This design was run with modified .lib files in place of the original ASAP7 PDK's. Gate delays, capacitances and power were changed (see the excerpt below), so these are not the results of the original ASAP7. The PDK's .lef, .gds and wire RC files are unchanged.

==> config.mk <==
export PLATFORM = asap7
export DESIGN_NAME = dht11_sensor_emu
export DESIGN_NICKNAME = d
export VERILOG_FILES = /design/src/rtl/dht11_pkg.sv /design/src/rtl/dht11_us_tick.sv /design/src/rtl/dht11_sensor_emu.sv
export SDC_FILE = /design/constraint.sdc
export NUM_CORES = 1
export LEC_CHECK = 0
export BUFFER_PORTS_ARGS = -buffer_cell BUFx2_ASAP7_75t_R
export CORE_MARGIN = 3
export CORE_UTILIZATION = 31
export CORNER = WC
export CTS_BUF_LIST = BUFx16f_ASAP7_75t_R
export DETAILED_ROUTE_END_ITERATION = 10
export GPL_ROUTABILITY_DRIVEN = 0
export PLACE_DENSITY_LB_ADDON = 0.15
export SETUP_SLACK_MARGIN = 20.0
export SYNTH_ARGS = -nofsm -noshare
export SYNTH_HDL_FRONTEND = slang
export SYNTH_SLANG_ARGS = --single-unit
export WC_NLDM_LIB_FILES = /design/modified/asap7sc7p5t_AO_RVT_SS_nldm_211120.lib /design/modified/asap7sc7p5t_INVBUF_RVT_SS_nldm_220122.lib /design/modified/asap7sc7p5t_OA_RVT_SS_nldm_211120.lib /design/modified/asap7sc7p5t_SIMPLE_RVT_SS_nldm_211120.lib /design/modified/asap7sc7p5t_SEQ_RVT_SS_nldm_220123.lib
==> constraint.sdc <==
# times in ps, capacitances in fF
create_clock -name i_Clock -period 1050 [get_ports i_Clock]
set_input_delay 315 -clock i_Clock [delete_from_list [all_inputs] [get_ports i_Clock]]
set_output_delay 315 -clock i_Clock [all_outputs]
set_load 10 [all_outputs]
==> src/rtl/dht11_pkg.sv <==
// Shared DHT11 bus definitions: emulator state encoding, phase lengths in microseconds
// and the frame checksum, also used by the host controller.
package dht11_pkg;

    typedef enum logic [2:0] {
        ST_IDLE,
        ST_START_LOW,
        ST_RESP_WAIT,
        ST_RESP_LOW,
        ST_RESP_HIGH,
        ST_BIT_LOW,
        ST_BIT_HIGH,
        ST_END_LOW
    } dht11_state_e;

    localparam int unsigned RESP_LOW_US  = 80;
    localparam int unsigned RESP_HIGH_US = 80;
    localparam int unsigned BIT_LOW_US   = 50;
    localparam int unsigned BIT0_HIGH_US = 26;
    localparam int unsigned BIT1_HIGH_US = 70;
    localparam int unsigned END_LOW_US   = 50;
    localparam int unsigned FRAME_BITS   = 40;

    function automatic logic [7:0] dht11_checksum(input logic [7:0] hum_int,
                                                  input logic [7:0] hum_frac,
                                                  input logic [7:0] temp_int,
                                                  input logic [7:0] temp_frac);
        return hum_int + hum_frac + temp_int + temp_frac;
    endfunction

endpackage

==> src/rtl/dht11_us_tick.sv <==
// Microsecond prescaler: one-cycle tick every CYCLES_PER_US clocks, restartable so that
// each emulator phase begins on a fresh microsecond boundary.
module dht11_us_tick #(
    parameter int unsigned CYCLES_PER_US = 50
) (
    input  logic i_Clock,
    input  logic i_Rst,
    input  logic i_Restart,
    output logic o_Tick
);
    localparam int unsigned CNT_W = (CYCLES_PER_US > 1) ? $clog2(CYCLES_PER_US) : 1;
    localparam logic [CNT_W-1:0] LAST = CNT_W'(CYCLES_PER_US - 1);

    logic [CNT_W-1:0] cnt_q;

    assign o_Tick = (cnt_q == LAST);

    always_ff @(posedge i_Clock) begin
        if (i_Rst || i_Restart || o_Tick) begin
            cnt_q <= '0;
        end else begin
            cnt_q <= cnt_q + 1'b1;
        end
    end

endmodule

==> src/rtl/dht11_sensor_emu.sv <==
// DHT11 sensor emulator: answers a host start pulse with the response preamble and a
// 40-bit frame. Define DHT11_EMU_CRC_ERR_EN to add i_Crc_Corrupt (checksum LSB flip).
module dht11_sensor_emu
    import dht11_pkg::*;
#(
    parameter int unsigned CYCLES_PER_US = 50,
    parameter int unsigned START_MIN_US  = 1000,
    parameter int unsigned RESP_WAIT_US  = 30
) (
    input  logic       i_Clock,
    input  logic       i_Rst,
    input  logic       i_En,
    input  logic       i_Dht_Line,
    output logic       o_Dht_Pull_Low,
    input  logic [7:0] i_Hum_Int,
    input  logic [7:0] i_Hum_Float,
    input  logic [7:0] i_Temp_Int,
    input  logic [7:0] i_Temp_Float,
`ifdef DHT11_EMU_CRC_ERR_EN
    input  logic       i_Crc_Corrupt,
`endif
    output logic [7:0] o_Crc,
    output logic       o_Busy,
    output logic       o_Frame_Done,
    output logic       o_Glitch
);

    function automatic logic [15:0] sat_inc16(input logic [15:0] val);
        return (val == 16'hFFFF) ? val : val + 16'd1;
    endfunction

    dht11_state_e state_q, state_d;
    logic         line_p0, line_p1;
    logic [15:0]  us_cnt_q;
    logic [15:0]  phase_us;
    logic [5:0]   bit_idx_q;
    logic [39:0]  shreg_q;
    logic [7:0]   frame_crc;
    logic         tick, restart, phase_done, start_ok, last_bit;
    logic         accept, pull_d, busy_d, done_d, glitch_d;

    // Stage p0/p1: two-flop synchroniser; the idle bus level is high
    always_ff @(posedge i_Clock) begin
        if (i_Rst) begin
            line_p0 <= 1'b1;
            line_p1 <= 1'b1;
        end else begin
            line_p0 <= i_Dht_Line;
            line_p1 <= line_p0;
        end
    end

    assign restart = (state_d != state_q);

    dht11_us_tick #(.CYCLES_PER_US(CYCLES_PER_US)) u_us_tick (
        .i_Clock  (i_Clock),
        .i_Rst    (i_Rst),
        .i_Restart(restart),
        .o_Tick   (tick)
    );

    always_comb begin
        phase_us = 16'd0;
        case (state_q)
            ST_RESP_WAIT: phase_us = 16'(RESP_WAIT_US);
            ST_RESP_LOW:  phase_us = 16'(RESP_LOW_US);
            ST_RESP_HIGH: phase_us = 16'(RESP_HIGH_US);
            ST_BIT_LOW:   phase_us = 16'(BIT_LOW_US);
            ST_BIT_HIGH:  phase_us = shreg_q[39] ? 16'(BIT1_HIGH_US) : 16'(BIT0_HIGH_US);
            ST_END_LOW:   phase_us = 16'(END_LOW_US);
            default:      phase_us = 16'd0;
        endcase
    end

    assign phase_done = tick && (us_cnt_q == phase_us - 16'd1);
    assign start_ok   = (us_cnt_q >= 16'(START_MIN_US));
    assign last_bit   = (bit_idx_q == 6'(FRAME_BITS - 1));

`ifdef DHT11_EMU_CRC_ERR_EN
    assign frame_crc = dht11_checksum(i_Hum_Int, i_Hum_Float, i_Temp_Int, i_Temp_Float)
                       ^ {7'd0, i_Crc_Corrupt};
`else
    assign frame_crc = dht11_checksum(i_Hum_Int, i_Hum_Float, i_Temp_Int, i_Temp_Float);
`endif

    always_ff @(posedge i_Clock) begin
        if (i_Rst) begin
            state_q <= ST_IDLE;
        end else begin
            state_q <= state_d;
        end
    end

    always_comb begin
        state_d = state_q;
        if (!i_En) begin
            state_d = ST_IDLE;
        end else begin
            case (state_q)
                ST_IDLE:      if (!line_p1)   state_d = ST_START_LOW;
                ST_START_LOW: if (line_p1)    state_d = start_ok ? ST_RESP_WAIT : ST_IDLE;
                ST_RESP_WAIT: if (phase_done) state_d = ST_RESP_LOW;
                ST_RESP_LOW:  if (phase_done) state_d = ST_RESP_HIGH;
                ST_RESP_HIGH: if (phase_done) state_d = ST_BIT_LOW;
                ST_BIT_LOW:   if (phase_done) state_d = ST_BIT_HIGH;
                ST_BIT_HIGH:  if (phase_done) state_d = last_bit ? ST_END_LOW : ST_BIT_LOW;
                ST_END_LOW:   if (phase_done) state_d = ST_IDLE;
                default:                      state_d = ST_IDLE;
            endcase
        end
    end

    // Outputs are decoded from the next state so the registered pin moves with the state
    always_comb begin
        pull_d   = (state_d == ST_RESP_LOW) || (state_d == ST_BIT_LOW) || (state_d == ST_END_LOW);
        busy_d   = (state_d != ST_IDLE) && (state_d != ST_START_LOW);
        accept   = 1'b0;
        glitch_d = 1'b0;
        done_d   = 1'b0;
        if (i_En) begin
            accept   = (state_q == ST_START_LOW) && line_p1 && start_ok;
            glitch_d = (state_q == ST_START_LOW) && line_p1 && !start_ok;
            done_d   = (state_q == ST_END_LOW) && phase_done;
        end
    end

    always_ff @(posedge i_Clock) begin
        if (i_Rst) begin
            o_Dht_Pull_Low <= 1'b0;
            o_Busy         <= 1'b0;
            o_Frame_Done   <= 1'b0;
            o_Glitch       <= 1'b0;
            o_Crc          <= 8'h00;
        end else begin
            o_Dht_Pull_Low <= pull_d;
            o_Busy         <= busy_d;
            o_Frame_Done   <= done_d;
            o_Glitch       <= glitch_d;
            if (accept) begin
                o_Crc <= frame_crc;
            end
        end
    end

    always_ff @(posedge i_Clock) begin
        if (i_Rst || restart) begin
            us_cnt_q <= 16'd0;
        end else if (tick) begin
            us_cnt_q <= sat_inc16(us_cnt_q);
        end
    end

    always_ff @(posedge i_Clock) begin
        if (i_Rst || accept) begin
            bit_idx_q <= 6'd0;
        end else if ((state_q == ST_BIT_HIGH) && phase_done) begin
            bit_idx_q <= bit_idx_q + 6'd1;
        end
    end

    // Frame shift register is pure data: loaded at acceptance, MSB leaves first
    always_ff @(posedge i_Clock) begin
        if (accept) begin
            shreg_q <= {i_Hum_Int, i_Hum_Float, i_Temp_Int, i_Temp_Float, frame_crc};
        end else if ((state_q == ST_BIT_HIGH) && phase_done) begin
            shreg_q <= {shreg_q[38:0], 1'b0};
        end
    end

endmodule

==> asap7_excerpts/config.mk <==
# Some lines of asap7/config.mk
# The design's config.mk overrides what is set with ?=.
export DONT_USE_CELLS          = *x1p*_ASAP7* *xp*_ASAP7*
export DONT_USE_CELLS          += SDF* ICG*
export IO_PLACER_H             ?= M4
export IO_PLACER_V             ?= M5
export MIN_ROUTING_LAYER       ?= M2
export MIN_CLK_ROUTING_LAYER   ?= M4
export MAX_ROUTING_LAYER       ?= M7
==> asap7_excerpts/tech.lef <==
# Some lines of asap7/lef/asap7_tech_1x_201209.lef
LAYER M2
  TYPE ROUTING ;
  DIRECTION HORIZONTAL ;
  WIDTH 0.018 ;
  PITCH 0.045 0.036 ;
END M2
LAYER M3
  TYPE ROUTING ;
  DIRECTION VERTICAL ;
  PITCH 0.036 ;
  WIDTH 0.018 ;
END M3
LAYER M4
  TYPE ROUTING ;
  DIRECTION HORIZONTAL ;
  PITCH 0.048 ;
  WIDTH 0.024 ;
END M4
LAYER M5
  TYPE ROUTING ;
  DIRECTION VERTICAL ;
  PITCH 0.048 ;
  WIDTH 0.024 ;
END M5
LAYER M6
  TYPE ROUTING ;
  DIRECTION HORIZONTAL ;
  PITCH 0.064 ;
  WIDTH 0.032 ;
END M6
LAYER M7
  TYPE ROUTING ;
  DIRECTION VERTICAL ;
  PITCH 0.064 ;
  WIDTH 0.032 ;
  TYPE ROUTING ;
  DIRECTION VERTICAL ;
END M7
# Some lines of asap7/lef/asap7sc7p5t_28_R_1x_220121a.lef
SITE asap7sc7p5t
  CLASS CORE ;
  SIZE 0.054 BY 0.270 ;
END asap7sc7p5t
==> asap7_excerpts/setRC.tcl <==
# Some lines of asap7/setRC.tcl
# kohm/um and fF/um, for estimates until the routed wires are extracted.
set_layer_rc -layer M2 -resistance 4.62311E-02 -capacitance 1.84542E-01
set_layer_rc -layer M3 -resistance 3.63251E-02 -capacitance 1.53955E-01
set_layer_rc -layer M4 -resistance 2.03083E-02 -capacitance 1.89434E-01
set_layer_rc -layer M5 -resistance 1.93005E-02 -capacitance 1.71593E-01
set_layer_rc -layer M6 -resistance 1.18619E-02 -capacitance 1.76146E-01
set_layer_rc -layer M7 -resistance 1.25311E-02 -capacitance 1.47030E-01
set_wire_rc -signal -resistance 3.23151E-02 -capacitance 1.73323E-01
set_wire_rc -clock -resistance 5.13971E-02 -capacitance 1.44549E-01
==> asap7_excerpts/modified/cells.lib <==
/* modified .lib (not the original values) */
/* Excerpt of the modified library that the flow read. It holds, for a selection of cell families,
   the type with the most total area after synthesis of run 1. Some cells of the worst setup path
   after synthesis of run 1 are included. Some of that path's arcs have their delay table, with only
   the index points near the path's slews and loads. Of an arc's conditions, only those that set its
   delay on the path are kept. Further tables are examples, with their first few index points only.
   All files have the units and conditions of the first. Other cells, attributes and tables are
   omitted. */
/* /design/modified/asap7sc7p5t_AO_RVT_SS_nldm_211120.lib (modified) */
library (asap7sc7p5t_AO_RVT_SS_nldm_211120) {
  delay_model : table_lookup;
  capacitive_load_unit (1,ff);
  leakage_power_unit : "1pW";
  time_unit : "1ps";
  voltage_unit : "1V";
  nom_voltage : 0.63;
  lu_table_template (delay_template_7x7_x1) {
    variable_1 : input_net_transition;
    variable_2 : total_output_net_capacitance;
  }
  power_lut_template (power_template_7x7_x1) {
    variable_1 : input_transition_time;
    variable_2 : total_output_net_capacitance;
  }
  cell (AO21x1_ASAP7_75t_R) {
    area : 0.08748;
    pin (Y) {
      direction : output;
      function : "(A1 * A2) + (B)";
      timing () {
        related_pin : "A2";
        timing_sense : positive_unate;
        timing_type : combinational;
        cell_fall (delay_template_7x7_x1) {
          index_1 ("10, 20, 40");
          index_2 ("0.72, 1.44");
          values ( \
            "27.7265, 31.9912", \
            "30.4123, 34.667", \
            "35.7605, 39.9588" \
          );
        }
      }
    }
    pin (A1) {
      direction : input;
      capacitance : 0.519651;
    }
    pin (A2) {
      direction : input;
      capacitance : 0.533535;
    }
    pin (B) {
      direction : input;
      capacitance : 0.534432;
    }
  }
  cell (AOI211x1_ASAP7_75t_R) {
    area : 0.17496;
    leakage_power () {
      value : 1149.46;
    }
    pin (Y) {
      direction : output;
      function : "(!A1 * !B * !C) + (!A2 * !B * !C)";
      internal_power () {
        related_pin : "C";
        when : "(!A1 * !A2 * !B)";
        rise_power (power_template_7x7_x1) {
          index_1 ("5, 10, 20");
          index_2 ("0.72, 1.44");
          values ( \
            "0.29867, 0.301869", \
            "0.292451, 0.296021", \
            "0.285825, 0.288612" \
          );
        }
      }
    }
    pin (A1) {
      direction : input;
      capacitance : 0.768338;
    }
    pin (A2) {
      direction : input;
      capacitance : 0.851291;
    }
    pin (B) {
      direction : input;
      capacitance : 0.828317;
    }
    pin (C) {
      direction : input;
      capacitance : 0.913453;
    }
  }
}
/* /design/modified/asap7sc7p5t_INVBUF_RVT_SS_nldm_220122.lib (modified) */
library (asap7sc7p5t_INVBUF_RVT_SS_nldm_211120) {
  lu_table_template (delay_template_7x7_x1) {
    variable_1 : input_net_transition;
    variable_2 : total_output_net_capacitance;
  }
  cell (BUFx2_ASAP7_75t_R) {
    area : 0.0729;
    leakage_power () {
      value : 1508.72;
    }
    pin (Y) {
      direction : output;
      function : "A";
      timing () {
        related_pin : "A";
        timing_sense : positive_unate;
        timing_type : combinational;
        cell_fall (delay_template_7x7_x1) {
          index_1 ("10, 20, 40");
          index_2 ("2.88, 5.76");
          values ( \
            "34.3141, 42.3041", \
            "37.9831, 45.9623", \
            "45.092, 53.0394" \
          );
        }
      }
    }
    pin (A) {
      direction : input;
      capacitance : 0.521695;
    }
  }
  cell (INVx1_ASAP7_75t_R) {
    area : 0.04374;
    leakage_power () {
      value : 601.084;
    }
    pin (Y) {
      direction : output;
      function : "!A";
      timing () {
        related_pin : "A";
        timing_sense : negative_unate;
        timing_type : combinational;
        cell_fall (delay_template_7x7_x1) {
          index_1 ("40, 80, 160, 320");
          index_2 ("0.72, 1.44");
          values ( \
            "24.6092, 32.2409", \
            "33.1877, 44.1892", \
            "44.9102, 60.1016", \
            "60.112, 81.5149" \
          );
        }
      }
    }
    pin (A) {
      direction : input;
      capacitance : 0.607704;
    }
  }
}
/* /design/modified/asap7sc7p5t_OA_RVT_SS_nldm_211120.lib (modified) */
library (asap7sc7p5t_OA_RVT_SS_nldm_211120) {
  lu_table_template (delay_template_7x7_x1) {
    variable_1 : input_net_transition;
    variable_2 : total_output_net_capacitance;
  }
  power_lut_template (power_template_7x7_x1) {
    variable_1 : input_transition_time;
    variable_2 : total_output_net_capacitance;
  }
  cell (OA21x2_ASAP7_75t_R) {
    area : 0.10206;
    leakage_power () {
      value : 1522.36;
    }
    pin (Y) {
      direction : output;
      function : "(A1 * B) + (A2 * B)";
      timing () {
        related_pin : "A2";
        timing_sense : positive_unate;
        timing_type : combinational;
        cell_fall (delay_template_7x7_x1) {
          index_1 ("5, 10, 20, 40");
          index_2 ("1.44, 2.88");
          values ( \
            "48.3511, 55.3845", \
            "49.8903, 56.9316", \
            "53.5288, 60.5767", \
            "61.7774, 68.79" \
          );
        }
      }
      internal_power () {
        related_pin : "B";
        when : "(!A1 * A2)";
        rise_power (power_template_7x7_x1) {
          index_1 ("5, 10");
          index_2 ("1.44, 2.88, 5.76");
          values ( \
            "0.141784, 0.148012, 0.153815", \
            "0.1398, 0.145809, 0.151712" \
          );
        }
      }
    }
    pin (A1) {
      direction : input;
      capacitance : 0.471965;
    }
    pin (A2) {
      direction : input;
      capacitance : 0.49949;
    }
    pin (B) {
      direction : input;
      capacitance : 0.489079;
    }
  }
}
/* /design/modified/asap7sc7p5t_SIMPLE_RVT_SS_nldm_211120.lib (modified) */
library (asap7sc7p5t_SIMPLE_RVT_SS_nldm_211120) {
  lu_table_template (delay_template_7x7_x1) {
    variable_1 : input_net_transition;
    variable_2 : total_output_net_capacitance;
  }
  cell (AND2x2_ASAP7_75t_R) {
    area : 0.08748;
    leakage_power () {
      value : 1377.66;
    }
    pin (Y) {
      direction : output;
      function : "(A * B)";
      timing () {
        related_pin : "A";
        timing_sense : positive_unate;
        timing_type : combinational;
        cell_rise (delay_template_7x7_x1) {
          index_1 ("5, 10");
          index_2 ("1.44, 2.88, 5.76");
          values ( \
            "31.7314, 38.0939, 49.3002", \
            "33.3304, 39.6898, 50.9039" \
          );
        }
      }
    }
    pin (A) {
      direction : input;
      capacitance : 0.50567;
    }
    pin (B) {
      direction : input;
      capacitance : 0.554138;
    }
  }
  cell (FAx1_ASAP7_75t_R) {
    area : 0.20412;
    leakage_power () {
      value : 2270.52;
    }
    pin (CON) {
      direction : output;
      function : "(!A * !B) + (!A * !CI) + (!B * !CI)";
    }
    pin (SN) {
      direction : output;
      function : "(A * B * !CI) + (A * !B * CI) + (!A * B * CI) + (!A * !B * !CI)";
    }
    pin (A) {
      direction : input;
      capacitance : 2.06815;
    }
    pin (B) {
      direction : input;
      capacitance : 2.26292;
    }
    pin (CI) {
      direction : input;
      capacitance : 1.7172;
    }
  }
  cell (MAJx2_ASAP7_75t_R) {
    area : 0.13122;
    pin (Y) {
      direction : output;
      function : "(A * B) + (A * C) + (B * C)";
      timing () {
        related_pin : "C";
        timing_sense : positive_unate;
        timing_type : combinational;
        when : "(A * !B)";
        cell_rise (delay_template_7x7_x1) {
          index_1 ("40, 80, 160");
          index_2 ("1.44, 2.88, 5.76");
          values ( \
            "34.597, 39.3269, 47.5525", \
            "41.5728, 46.4409, 54.8022", \
            "51.6816, 56.8102, 65.3871" \
          );
        }
      }
    }
    pin (A) {
      direction : input;
      capacitance : 0.683732;
    }
    pin (B) {
      direction : input;
      capacitance : 1.28686;
    }
    pin (C) {
      direction : input;
      capacitance : 1.08562;
    }
  }
  cell (NAND2x1_ASAP7_75t_R) {
    area : 0.08748;
    leakage_power () {
      value : 826.119;
    }
    pin (Y) {
      direction : output;
      function : "(!A) + (!B)";
      timing () {
        related_pin : "A";
        timing_sense : negative_unate;
        timing_type : combinational;
        cell_rise (delay_template_7x7_x1) {
          index_1 ("5, 10");
          index_2 ("0.72, 1.44, 2.88");
          values ( \
            "20.8328, 27.4385, 40.3718", \
            "23.1211, 29.7836, 42.7705" \
          );
        }
      }
    }
    pin (A) {
      direction : input;
      capacitance : 1.27636;
    }
    pin (B) {
      direction : input;
      capacitance : 1.27573;
    }
  }
  cell (NOR2x1_ASAP7_75t_R) {
    area : 0.08748;
    leakage_power () {
      value : 960.296;
    }
    pin (Y) {
      direction : output;
      function : "(!A * !B)";
      timing () {
        related_pin : "A";
        timing_sense : negative_unate;
        timing_type : combinational;
        cell_rise (delay_template_7x7_x1) {
          index_1 ("5, 10, 20");
          index_2 ("0.72, 1.44, 2.88");
          values ( \
            "12.2713, 16.3634, 24.4583", \
            "13.7076, 17.83, 25.9582", \
            "16.1939, 20.3472, 28.5248" \
          );
        }
      }
    }
    pin (A) {
      direction : input;
      capacitance : 1.28808;
    }
    pin (B) {
      direction : input;
      capacitance : 1.30925;
    }
  }
  cell (OR3x1_ASAP7_75t_R) {
    area : 0.08748;
    leakage_power () {
      value : 624.905;
    }
    pin (Y) {
      direction : output;
      function : "(A) + (B) + (C)";
      timing () {
        related_pin : "C";
        timing_sense : positive_unate;
        timing_type : combinational;
        cell_fall (delay_template_7x7_x1) {
          index_1 ("20, 40");
          index_2 ("0.72, 1.44");
          values ( \
            "52.3075, 58.5462", \
            "56.4565, 62.6878" \
          );
        }
      }
    }
    pin (A) {
      direction : input;
      capacitance : 0.565654;
    }
    pin (B) {
      direction : input;
      capacitance : 0.52623;
    }
    pin (C) {
      direction : input;
      capacitance : 0.526767;
    }
  }
  cell (XNOR2x2_ASAP7_75t_R) {
    area : 0.16038;
    leakage_power () {
      value : 3050.36;
    }
    pin (Y) {
      direction : output;
      function : "(A * B) + (!A * !B)";
      timing () {
        related_pin : "B";
        timing_sense : negative_unate;
        timing_type : combinational;
        when : "!A";
        cell_fall (delay_template_7x7_x1) {
          index_1 ("20, 40");
          index_2 ("1.44, 2.88");
          values ( \
            "72.1774, 79.3989", \
            "79.1614, 86.3947" \
          );
        }
      }
    }
    pin (A) {
      direction : input;
      capacitance : 0.929257;
    }
    pin (B) {
      direction : input;
      capacitance : 0.884555;
    }
  }
}
/* /design/modified/asap7sc7p5t_SEQ_RVT_SS_nldm_220123.lib (modified) */
library (asap7sc7p5t_SEQ_RVT_SS_nldm_220123) {
  lu_table_template (delay_template_7x7) {
    variable_1 : input_net_transition;
    variable_2 : total_output_net_capacitance;
  }
  power_lut_template (passive_power_template_7x1) {
    variable_1 : input_transition_time;
  }
  cell (DFFHQNx1_ASAP7_75t_R) {
    area : 0.2916;
    leakage_power () {
      value : 2801.93;
    }
    pin (QN) {
      direction : output;
      function : "IQN";
      timing () {
        related_pin : "CLK";
        timing_sense : non_unate;
        timing_type : rising_edge;
        cell_rise (delay_template_7x7) {
          index_1 ("5, 10");
          index_2 ("0.72, 1.44");
          values ( \
            "70.2714, 78.0654", \
            "72.1145, 79.9032" \
          );
        }
      }
    }
    pin (CLK) {
      direction : input;
      capacitance : 0.477903;
      internal_power () {
        when : "(!D * !QN)";
        fall_power (passive_power_template_7x1) {
          index_1 ("5, 10, 20");
          values ( \
            "0.62731, 0.624387, 0.618692" \
          );
        }
      }
    }
    pin (D) {
      direction : input;
      capacitance : 0.561457;
    }
    ff (IQN,IQNN) {
      clocked_on : "CLK";
      next_state : "!D";
    }
  }
}
# results with the modified .lib
Yosys cells after proc, flatten, opt, wreduce, memory -nomap -nowiden
Cells that the tools add are included.
{"block": "word_totals", "reg_bits": 85, "elab_cells": 75, "input_bits": 36, "output_inout_bits": 12}
{"block": "classes", "mux": 17, "n_lt_le_gt_ge": 1, "reduce_logical": 20, "bitwise_logic": 2, "add_sub_neg": 7, "eq_ne": 16}
{"op": "$mux 40", "count": 2}
{"op": "$pmux 7 s4", "count": 1}
{"op": "$mux 3", "count": 9}
{"op": "$add 8x8->8", "count": 3}
{"op": "$pmux 3 s8", "count": 1}
{"op": "$eq 3x3->1 const B", "count": 6}
{"op": "$add 16x1->16 const B", "count": 1}
{"op": "$eq 16x16->1", "count": 1}
{"op": "$eq 16x16->1 const B", "count": 1}
{"op": "$ge 16x10->1 const B", "count": 1}
{"op": "$sub 16x1->16 const B", "count": 1}
{"op": "$add 6x1->6 const B", "count": 2}
{"op": "$eq 6x6->1 const B", "count": 2}
{"op": "$eq 3x2->1 const B", "count": 3}
{"op": "$logic_and 1x1->1", "count": 7}
{"op": "$mux 7", "count": 1}
{"op": "$reduce_or 2->1", "count": 3}
{"op": "$logic_or 1x1->1", "count": 5}
{"op": "$mux 2", "count": 2}
{"op": "$eq 3x1->1 const B", "count": 1}
{"op": "$logic_not 3->1", "count": 1}
{"op": "$ne 3x1->1 const B", "count": 1}
{"op": "$ne 3x3->1", "count": 1}
{"op": "$reduce_bool 3->1", "count": 1}
{"op": "other kinds (5)", "count": 6}

Depth between registers and ports, before layout
Gate-level depths: netlist of run 1.
{"block": "logic_depth", "word_depth": 12, "mapped_depth": 12, "depth_no_buf": 11}

Modules after synthesis
From an unflattened synthesis of run 1, not the netlist that was laid out.
{"block": "hier_totals", "hier_cells": 525, "hier_area_um2": 68.147}
{"mod": "dht11_sensor_emu", "cells_each": 500, "seq_area_each_um2": 23.036, "instances": 1, "area_per_inst_um2": 64.560}
{"mod": "dht11_us_tick", "cells_each": 25, "seq_area_each_um2": 1.750, "instances": 1, "area_per_inst_um2": 3.587}

Least setup slack after synthesis of run 1
No wires, ideal clock.
{"block": "synth_path", "path_type": "input-to-reg", "from": "in i_Hum_Float[1]", "to": "reg shreg_q[7]", "cell_stages": 12, "slack_ps": 127.2, "path_buffers": 1, "setup_time_ps": 10.6, "t_arrival_ps": 912.2, "required_ps": 1039.4, "cell_sequence": "FAx1 -> FAx1 -> INVx1 -> OR3x1 -> BUFx2 -> FAx1 -> MAJx2 -> AO221x1 -> OA211x2 -> XNOR2x2 -> AO21x1 -> OA21x2"}
{"block": "synth_via", "elab_chain_cells": 4}
{"item": "from (decl)", "line": "dht11_sensor_emu.sv:16", "rtl": "input logic [7:0] i_Hum_Float,"}
{"item": "$add 8x8->8 (3 in a row)", "line": "dht11_pkg.sv:28", "rtl": "return hum_int + hum_frac + temp_int + temp_frac;"}
{"item": "$mux 40", "line": "dht11_sensor_emu.sv:163", "rtl": "if (accept) begin"}
{"item": "to (signal assigned)", "line": "dht11_sensor_emu.sv:164", "rtl": "shreg_q <= {i_Hum_Int, i_Hum_Float, i_Temp_Int, i_Temp_Float, frame_crc};"}
{"item": "to (signal assigned)", "line": "dht11_sensor_emu.sv:166", "rtl": "shreg_q <= {shreg_q[38:0], 1'b0};"}
{"item": "to (decl)", "line": "dht11_sensor_emu.sv:37", "rtl": "logic [39:0] shreg_q;"}
Every way passes these cells.
A chain may end at the register's enable or synchronous reset.

Worst setup path in the final report of run 1
{"block": "layout_path", "from": "in i_Hum_Float[4]", "to": "reg shreg_q[7]"}
Same word-level chain as after synthesis.

Use of the excerpt's cells after synthesis of run 1
{"cell_type": "DFFHQNx1", "count": 85, "area_um2": 24.786}
{"cell_type": "AOI211x1", "count": 34, "area_um2": 5.949}
{"cell_type": "OA21x2", "count": 44, "area_um2": 4.491}
{"cell_type": "AO21x1", "count": 47, "area_um2": 4.112}
{"cell_type": "FAx1", "count": 14, "area_um2": 2.858}
{"cell_type": "XNOR2x2", "count": 17, "area_um2": 2.726}
{"cell_type": "AND2x2", "count": 27, "area_um2": 2.362}
{"cell_type": "INVx1", "count": 51, "area_um2": 2.231}
{"cell_type": "BUFx2", "count": 28, "area_um2": 2.041}
{"cell_type": "OR3x1", "count": 22, "area_um2": 1.925}
{"cell_type": "NAND2x1", "count": 15, "area_um2": 1.312}
{"cell_type": "NOR2x1", "count": 12, "area_um2": 1.050}
{"cell_type": "MAJx2", "count": 4, "area_um2": 0.525}
{"cell_type": "other types (31)", "count": 130, "area_um2": 15.353}
{"cell_type": "all cells", "count": 530, "area_um2": 71.719}

Cell delays on the worst setup path before layout of run 1
No wires, ideal clock.
{"block": "synth_path_start", "path_type": "input-to-reg", "port_arrival_ps": 315.0}
{"cell_type": "FAx1", "pins": "B->SN", "edge_in_out": "rise->fall", "in_slew_ps": 0.0, "fanout": 1, "load_fF": 1.72, "arc_delay_ps": 70.3}
{"cell_type": "FAx1", "pins": "CI->SN", "edge_in_out": "fall->rise", "in_slew_ps": 52.0, "fanout": 3, "load_fF": 2.20, "arc_delay_ps": 86.2}
{"cell_type": "INVx1", "pins": "A->Y", "edge_in_out": "rise->fall", "in_slew_ps": 97.2, "fanout": 1, "load_fF": 0.53, "arc_delay_ps": 32.5}
{"cell_type": "OR3x1", "pins": "C->Y", "edge_in_out": "fall->fall", "in_slew_ps": 36.1, "fanout": 1, "load_fF": 0.52, "arc_delay_ps": 53.9}
{"cell_type": "BUFx2", "pins": "A->Y", "edge_in_out": "fall->fall", "in_slew_ps": 20.7, "fanout": 2, "load_fF": 3.15, "arc_delay_ps": 39.0}
{"cell_type": "FAx1", "pins": "A->CON", "edge_in_out": "fall->rise", "in_slew_ps": 23.4, "fanout": 2, "load_fF": 1.97, "arc_delay_ps": 41.1}
{"cell_type": "MAJx2", "pins": "C->Y", "edge_in_out": "rise->rise", "in_slew_ps": 78.9, "fanout": 2, "load_fF": 1.54, "arc_delay_ps": 41.7}
{"cell_type": "AO221x1", "pins": "B2->Y", "edge_in_out": "rise->rise", "in_slew_ps": 17.5, "fanout": 1, "load_fF": 0.34, "arc_delay_ps": 31.0}
{"cell_type": "OA211x2", "pins": "B->Y", "edge_in_out": "rise->rise", "in_slew_ps": 15.5, "fanout": 1, "load_fF": 0.88, "arc_delay_ps": 52.1}
{"cell_type": "XNOR2x2", "pins": "B->Y", "edge_in_out": "rise->fall", "in_slew_ps": 27.8, "fanout": 2, "load_fF": 1.10, "arc_delay_ps": 73.2}
{"cell_type": "AO21x1", "pins": "A2->Y", "edge_in_out": "fall->fall", "in_slew_ps": 22.2, "fanout": 1, "load_fF": 0.50, "arc_delay_ps": 29.7}
{"cell_type": "OA21x2", "pins": "A2->Y", "edge_in_out": "fall->fall", "in_slew_ps": 12.6, "fanout": 1, "load_fF": 0.55, "arc_delay_ps": 46.5}
{"block": "synth_path_end", "t_arrival_ps": 912.2, "required_ps": 1039.4, "slack_ps": 127.2}

# results with the modified .lib
==> flow_summary.ini, run 1 <==
[critical_path]
cpPeakStageDelay_ps = 144
cp.required_ps = 1094
worstSetupPathType = primary input to flip-flop
reg2reg_depth = 8
path_max_fanout = 5
crit_path_top_delay_cell = FAx1
critPathTopFamily = compound AO/OA/AOI/OAI gates
cp.arrival_ps = 956
crit_path_end_kind = flip-flop
crit_chain = BUFx2 > FAx1 > INVx1 > FAx1 > INVx1 > AO22x1 > AO221x1 > OA211x2 > XNOR2x2 > AO21x1 > OA21x2
critPathBufInv = 3
crit_cells = 11
crit_path_start_kind = primary input

[place]
dp.cells = 653
numPortBuffers = 47
dp_hpwl_um = 1170

[sta]
finalHoldViolCount = 0
worst_pin_slew_ps = 270
setup_tns_ps = 0
slew_headroom_pct = 15.6
setup_viol = 0
timing.hold.ws_ps = 84.0
layout_min_cycle_time_ps = 912
finalMaxSlewViolations = 0
clock_skew_ps = 6.27
fmax_ghz = 1.10
fin_crit_sh_pct = 86.9
rsz0062_at_grt = false

[logic_synthesis]
synth-compound-area-share_pct = 30.0
synth-seq-area-share_pct = 34.6
synth_ff_type = DFFHQNx1
yosysTopAreaCell = DFFHQNx1
synth.area.top_cells = DFFHQNx1, AOI211x1, OA21x2
synth-xor-area-share_pct = 5.83
ys_types = 44
syn-num-nets = 580
synth_comb_area_leader = compound AO/OA/AOI/OAI gates
ys.warnings.count = 1
synth.cell_area_um2 = 71.7
yosysMostFrequentCell = DFFHQNx1
syn_inst = 530
synth_top_area_share_pct = 34.6
synth-async-reset-ratio_pct = 0
synth_common_cells = DFFHQNx1, INVx1, AO21x1, OA21x2, AOI211x1
syn_avg_cell_area_um2 = 0.135
synth-seq-cells = 85
synth_fa_ha_area_share_pct = 4.72
synth-simple-area-share_pct = 16.4

[cts]
cts.reportedPaths.clkPinSlew_ps = 17
cts_setup_buffers = 0
cts_resized = 0
clock_latency_ps = 69
clkSinkCount = 85
h-tree-depth = 3
numCtsBuffers = 9
holdBufCountCts = 0
clk_path_buf_depth = 2
tritoncts = done
clock_tree.root_cell = BUFx16f

[route]
ant_nets = 0
drt_wl_total_um = 1550
vias = 4734
routedWlPerCell_um = 2.32
firstDrtPassIters = 4
drt_first_iter_violations = 89
drc = 0
vias_per_cell = 7.09

[power_and_ir_drop]
ir_drop_v = 0.00114
p_per_area_nw_per_um2 = 3100
pwr-share-clk_pct = 39.3
power_mw = 0.243
leakage_nw = 756
internal_power_mw = 0.195
seq_power_share_pct = 44.0
p_sw_mw = 0.0478
p_comb_share_pct = 16.7
power_switching_share_pct = 19.7

[floorplan]
start_util_pct = 31.8
rows = 55
die_w_um = 21.2
coreArea_um2 = 225
ios = 48
dieArea_um2 = 450
die_h_um = 21.2

[global_route]
grt_start_max_net_pins = 57
track_usage_pct = 4.14
grt_pass1_wl_um = 2400
grt_pass1_vias = 4522
grt_overflow_total = 0

[finish]
n_antenna_cell = 0
multi_input_area_um2 = 40.9
nets = 604
area_delta_synth_final_pct = 9.47
fin_util_pct = 34.8
fill_cells = 1053
stdcell_count = 668
regArea_um2 = 24.8
final_layout_size_suffix_gt1_share_pct = 36.0

[outcome]
status = finished, final reports clean

[run]
maxCapViolCount = 0

[worst_hold_path]
hold_path.class = flip-flop to flip-flop
min_path_cells = 1
==> cell families (layout without fill, tap and decap cells) <==
group | Yosys count | after routing
AO/OA/AOI/OAI | 179 | 179
XOR/XNOR | 26 | 26
AND/OR/NAND/NOR | 128 | 128
flip-flops | 85 | 85
adder cells (fa/ha/maj) | 18 | 18
buffers and inverters | 94 | 122
==> stage by stage <==
step / area (µm²) / setup slack (ps)
after floorplan: 71.7 / 127
after global placement: 75.2 / 74.9
after detailed placement: 75.2 / 69.2
after CTS: 78.5 / 144
after global routing: 78.5 / 124
final: 78.5 / 138
==> layout by cell type, fill, tap and decap left out, types with 17 or more instances in the layout <==
cell type and instances:
AND2x2 27, AO21x1 47, DFFHQNx1 85, AND3x1 24
BUFx2 53, OR3x1 22, INVx1 51, XNOR2x2 17
OA21x2 44, AOI211x1 34
==> power groups by stage <==
stage / sequential [mW] / clock (mW) / combinational, mW
floorplan: 0.110 / 0 / 0.0342
global placement: 0.110 / 0 / 0.0407
detailed placement: 0.110 / 0 / 0.0406
CTS: 0.107 / 0.0966 / 0.0408
global route: 0.107 / 0.0989 / 0.0421
finish: 0.107 / 0.0957 / 0.0406
==> final cells by class <==
type	instances	share of cell area [%]
tap	110	4.09
clock inverter	6	0.501
clock buffer	9	3.68
multi-input combinational	351	52.1
inverter	51	2.84
sequential	85	31.6
timing repair buffer	56	5.26
==> path summary, 6_finish.rpt <==
check	start	end	slack, ps
max	i_Hum_Float[4]	shreg_q[7]$_DFFE_PP_	138
min	line_p0$_SDFF_PP1_	line_p1$_SDFF_PP1_	84
max reg2reg	state_q[0]$_SDFF_PP0_	o_Dht_Pull_Low$_SDFF_PP0_	213
min reg2reg	line_p0$_SDFF_PP1_	line_p1$_SDFF_PP1_	84
==> per-layer routing <==
layer / global-route usage, % / up-vias / routed length, µm / part of all wire (%)
M3: 6.78 / 158 / 642 / 41
M4: 1.42 / 53 / 103 / 6.6
M2: 9.55 / 2656 / 669 / 43
M7: 0 / - / 0 / 0
M1: - / 1867 / - / -
M5: 2.75 / 0 / 137 / 8.8
M6: 0 / 0 / 0 / 0
==> flip-flops by register name, summed over array words and instances (netlist names) <==
register,cells
bit_idx_q,6
line_p0,1
line_p1,1
o_Busy,1
o_Crc,8
o_Dht_Pull_Low,1
o_Frame_Done,1
o_Glitch,1
shreg_q,40
state_q,3
u_us_tick.cnt_q,6
us_cnt_q,16
Note: power is estimated with default switching activity, not from simulation.
==> run 2: changes to the inputs <==
Settings changed: RECOVER_POWER set to 25.
# results with the modified .lib
==> run 2 against run 1 <==
  * Combinational power is essentially flat
  * Core utilization about the same
  * First-iteration DRC count unchanged
  * Critical path depth shrank 3
  * Critical path type is now flip-flop to flip-flop
  * Highest routed layer unchanged
  * Largest cell class unchanged
  * Register-to-register slack got worse by 77 ps
  * Global-route usage did not move
  * Total power about the same
  * The run now ends with max-slew violations unresolved
  * Non-clock buffer count did not move
  * Sequential power hardly changed
  * Final area is essentially flat
  * Setup slack got worse by 1.2 ps
  * Via count rose by 0.17%
==> flow_summary.ini, run 2 (same netlist as run 1, synthesis figures left out) <==
[outcome]
status = finished with violations
violations = max-slew violations

[floorplan]
rows = 55
die_w_um = 21.2
ios = 48
dieArea_um2 = 450
die_h_um = 21.2
coreArea_um2 = 225
start_util_pct = 31.8

[place]
dp_hpwl_um = 1170
placed_cell_area_um2 = 75.2
dpl_worst_slack_ps = 69.2
numPortBuffers = 47

[route]
vias_per_cell = 7.10
routedWlPerCell_um = 2.32
m2_length_um = 666
top_layer = M5
firstDrtPassIters = 4
drc = 0
route.m4.wl_um = 104
drt_wl_total_um = 1550
wl_m3_um = 644
vias = 4742
drt_first_iter_violations = 89
ant_nets = 0

[sta]
fmax_ghz = 1.09
finalMaxSlewViolations = 42
clock_skew_ps = 6.24
setup_tns_ps = 0
layout_min_cycle_time_ps = 913
worst_pin_slew_ps = 437
finalHoldViolCount = 0
layout_setup_ws_ps = 137
slew_headroom_pct = -36.5
fin_crit_sh_pct = 87.0
rsz0062_at_grt = false
setup_viol = 0

[cts]
clk_path_buf_depth = 2
cts.reportedPaths.clkPinSlew_ps = 17
h-tree-depth = 3
holdBufCountCts = 0
cts_setup_buffers = 0
clock_latency_ps = 69
numCtsBuffers = 9
cts_resized = 0
tritoncts = done
clkSinkCount = 85
clock_tree.root_cell = BUFx16f

[critical_path]
crit_path_end_kind = flip-flop
timing.rr.start = state_q[0]$_SDFF_PP0_
ff2ff_setup_slack_ps = 137
r2r-end = shreg_q[39]$_DFFE_PP_
worstSetupPathType = flip-flop to flip-flop
crit_path_start_kind = flip-flop
cp.required_ps = 1108
cp.arrival_ps = 971
path_max_fanout = 41
reg2reg_depth = 8
crit_start = state_q[0]$_SDFF_PP0_

[finish]
area_delta_synth_final_pct = 9.45
largest-register = shreg_q
nets = 604
final_area_um2 = 78.5
mostFrequentLayoutCells = DFFHQNx1, BUFx2, INVx1, AO21x1, OA21x2
largest_register_ffs = 40
layout_commonest_cell = DFFHQNx1
final_layout_size_suffix_gt1_share_pct = 35.8
top_regs = shreg_q: 40 flops, us_cnt_q: 16 flops, o_Crc: 8 flops
n_antenna_cell = 0

[global_route]
grt_pass1_vias = 4522
grt_overflow_total = 0
track_usage_pct = 4.14
grt_start_max_net_pins = 57
grt_pass1_wl_um = 2400

[worst_hold_path]
hold_path.class = flip-flop to flip-flop
hold_end = line_p1$_SDFF_PP1_
min_path_cells = 1
hp-start = line_p0$_SDFF_PP1_

[power_and_ir_drop]
p_comb_share_pct = 16.7
power_switching_share_pct = 19.7
leakage_nw = 755
pwr-share-clk_pct = 39.4
p_sw_mw = 0.0478
ir_drop_v = 0.00114
seq_power_share_pct = 44.0
internal_power_mw = 0.195
p_per_area_nw_per_um2 = 3100

[run]
maxCapViolCount = 0
## run 2: changes by cell type in the layout (fill, tap and decap cells not counted)
cell	previous run	this run
AO221x1	1	2
AO221x2	2	1
## run 2: area by class of cell
| class | count | area (µm²) |
|---|---|---|
| flip-flops and latches | 85 | 24.8 |
| well taps | 110 | 3.21 |
| clock inverters | 6 | 0.394 |
| inverters | 51 | 2.23 |
| fillers | 1053 | 147 |
| clock buffers | 9 | 2.89 |
| multi-input cells | 351 | 40.9 |
| repair buffers | 56 | 4.13 |
## run 2: worst max-delay path by stage
stage	endpoint	depth (start not counted)
finish	shreg_q[39]$_DFFE_PP_	8
global route	shreg_q[39]$_DFFE_PP_	8
CTS	shreg_q[7]$_DFFE_PP_	11
detailed placement	shreg_q[7]$_DFFE_PP_	11
global placement	shreg_q[7]$_DFFE_PP_	11
floorplan	shreg_q[7]$_DFFE_PP_	12
## run 2: power groups by stage
stage	clock (mW)	combinational [mW]	sequential, mW
2_1_floorplan	0	0.0342	0.110
3_3_place_gp	0	0.0407	0.110
3_5_place_dp	0	0.0406	0.110
4_1_cts	0.0966	0.0408	0.107
5_1_grt	0.0989	0.0421	0.107
6_report	0.0957	0.0406	0.107
## run 2: stage by stage
stage	instances	power [mW]	utilization, %	hold slack (ps)
after CTS	668	0.244	34.8	82.7
after floorplan	530	0.144	-	78.9
after detailed placement	653	0.150	33.4	82.3
after global routing	668	0.248	34.8	84.2
after global placement	653	0.150	33.4	83.8
final	668	0.243	34.8	84.0
## run 2: layer usage
metal,global-route usage [%],vias to the layer above
M3,6.78,161
M5,2.75,0
M6,0,0
M1,-,1867
M4,1.42,53
M2,9.55,2661
M7,0,-
## run 2: critical path: stages (launching register included)
cell	delay, ps
DFFHQNx1	173
INVx1	107
OA21x2	78
OR3x1	34
AO221x1	204
NOR2x1	67
BUFx3	91
OA211x2	98
AO21x1	35
==> run 3: changes to the inputs <==
Settings changed: CORE_UTILIZATION 31 to 40.
# results with the modified .lib
==> run 3 against run 2 <==
  * The run now ends clean
  * Flip-flop and latch count unchanged
  * Clock power about the same
  * Total power down 0.16%
  * Final area down 0.28%
  * Critical path depth up 3
  * Cell count down 1.6%
  * Register-to-register slack better by 83 ps
  * Die area down 16%
==> flow_summary.ini, run 3 (same netlist as run 1, synthesis figures left out) <==
[route]
drt_first_iter_violations = 87
drc = 0
routedWlPerCell_um = 2.22
firstDrtPassIters = 4
ant_nets = 0
wl_m3_um = 618
m2_length_um = 597
route.m4.wl_um = 140
vias_per_cell = 7.22
vias = 4741
drt_wl_total_um = 1460

[floorplan]
dieArea_um2 = 376
start_util_pct = 41.5
rows = 48
ios = 48
die_w_um = 19.4
coreArea_um2 = 173
die_h_um = 19.4

[finish]
largest-register = shreg_q
nets = 606
area_delta_synth_final_pct = 9.15
top_regs = shreg_q: 40 flops, us_cnt_q: 16 flops, o_Crc: 8 flops
mostFrequentLayoutCells = DFFHQNx1, BUFx2, INVx1, AO21x1, OA21x2
layout_commonest_cell = DFFHQNx1
n_antenna_cell = 0
largest_register_ffs = 40
multi_input_area_um2 = 40.9
fill_cells = 892
final_area_um2 = 78.3
regArea_um2 = 24.8
final_layout_size_suffix_gt1_share_pct = 36.0

[critical_path]
crit_path_start_kind = primary input
crit_start = i_Hum_Float[4]
worstSetupPathType = primary input to flip-flop
path_max_fanout = 5
timing.rr.start = state_q[2]$_SDFF_PP0_
ff2ff_setup_slack_ps = 220
r2r-end = shreg_q[18]$_DFFE_PP_
reg2reg_depth = 9
cp.required_ps = 1092
crit_path_end_kind = flip-flop
cp.arrival_ps = 944

[cts]
tritoncts = done
clkSinkCount = 85
clk_path_buf_depth = 2
cts_setup_buffers = 0
cts_resized = 0
cts.reportedPaths.clkPinSlew_ps = 17
holdBufCountCts = 0
h-tree-depth = 3
clock_tree.root_cell = BUFx16f
numCtsBuffers = 9
clock_latency_ps = 69

[place]
dp_hpwl_um = 1110
placed_cell_area_um2 = 75.0
numPortBuffers = 47

[sta]
rsz0062_at_grt = false
finalHoldViolCount = 0
worst_pin_slew_ps = 246
setup_viol = 0
finalMaxSlewViolations = 0
layout_min_cycle_time_ps = 902
fin_crit_sh_pct = 85.9
clock_skew_ps = 6.11
slew_headroom_pct = 23.2
setup_tns_ps = 0
fmax_ghz = 1.11

[power_and_ir_drop]
ir_drop_v = 0.00113
leakage_nw = 758
p_per_area_nw_per_um2 = 3100

[worst_hold_path]
hp-start = line_p0$_SDFF_PP1_
hold_path.class = flip-flop to flip-flop
min_path_cells = 1
hold_end = line_p1$_SDFF_PP1_

[global_route]
grt_overflow_total = 0
track_usage_pct = 4.72
grt_start_max_net_pins = 50
grt_pass1_vias = 4595
grt_pass1_wl_um = 2330

[outcome]
status = finished, final reports clean

[run]
maxCapViolCount = 0
[run 3: routing by layer]
| metal | vias to the layer above | track usage, % |
|---|---|---|
| M7 | - | 0 |
| M6 | 0 | 0 |
| M5 | 4 | 2.47 |
| M4 | 59 | 2.20 |
| M3 | 217 | 8.08 |
| M2 | 2590 | 10.5 |
| M1 | 1871 | - |
[run 3: area by class of cell]
class / count / area share, %
clock buffers: 9 / 3.69
inverters: 51 / 2.85
clock inverters: 7 / 0.540
flip-flops and latches: 85 / 31.7
multi-input cells: 351 / 52.2
well taps: 96 / 3.58
repair buffers: 58 / 5.46
[run 3: worst max path at each step]
stage,depth (start not counted),slack (ps),to
after floorplan,12,127,shreg_q[7]$_DFFE_PP_
after global placement,11,80,shreg_q[7]$_DFFE_PP_
after detailed placement,11,81,shreg_q[7]$_DFFE_PP_
after CTS,11,152,shreg_q[7]$_DFFE_PP_
after global routing,11,120,shreg_q[7]$_DFFE_PP_
final,11,148,shreg_q[7]$_DFFE_PP_
[run 3: critical path, cell delays in order]
cell     delay, ps
BUFx2           32
FAx1            52
INVx1           42
FAx1           139
INVx1           69
AO22x1          49
AO221x1         42
OA211x2         71
XNOR2x2         63
AO21x1          27
OA21x2          42
[run 3: where the power goes]
group | internal, mW | leakage [nW] | switching, mW | total, mW
sequential | 0.106 | 218 | 0.000495 | 0.107
clock | 0.0634 | 55.4 | 0.0319 | 0.0954
combinational | 0.0252 | 485 | 0.0148 | 0.0405
total | 0.195 | 758 | 0.0472 | 0.243
[run 3: through the flow]
step	util, %	power, mW	setup slack, ps	hold WS, ps	instances
after CTS	45.3	0.244	152	80.8	657
after detailed placement	43.4	0.150	80.7	83.9	641
after global routing	45.3	0.248	120	83.0	657
final	45.3	0.243	148	81.0	657
after floorplan	-	0.144	127	78.9	530
after global placement	43.4	0.150	79.6	83.4	641
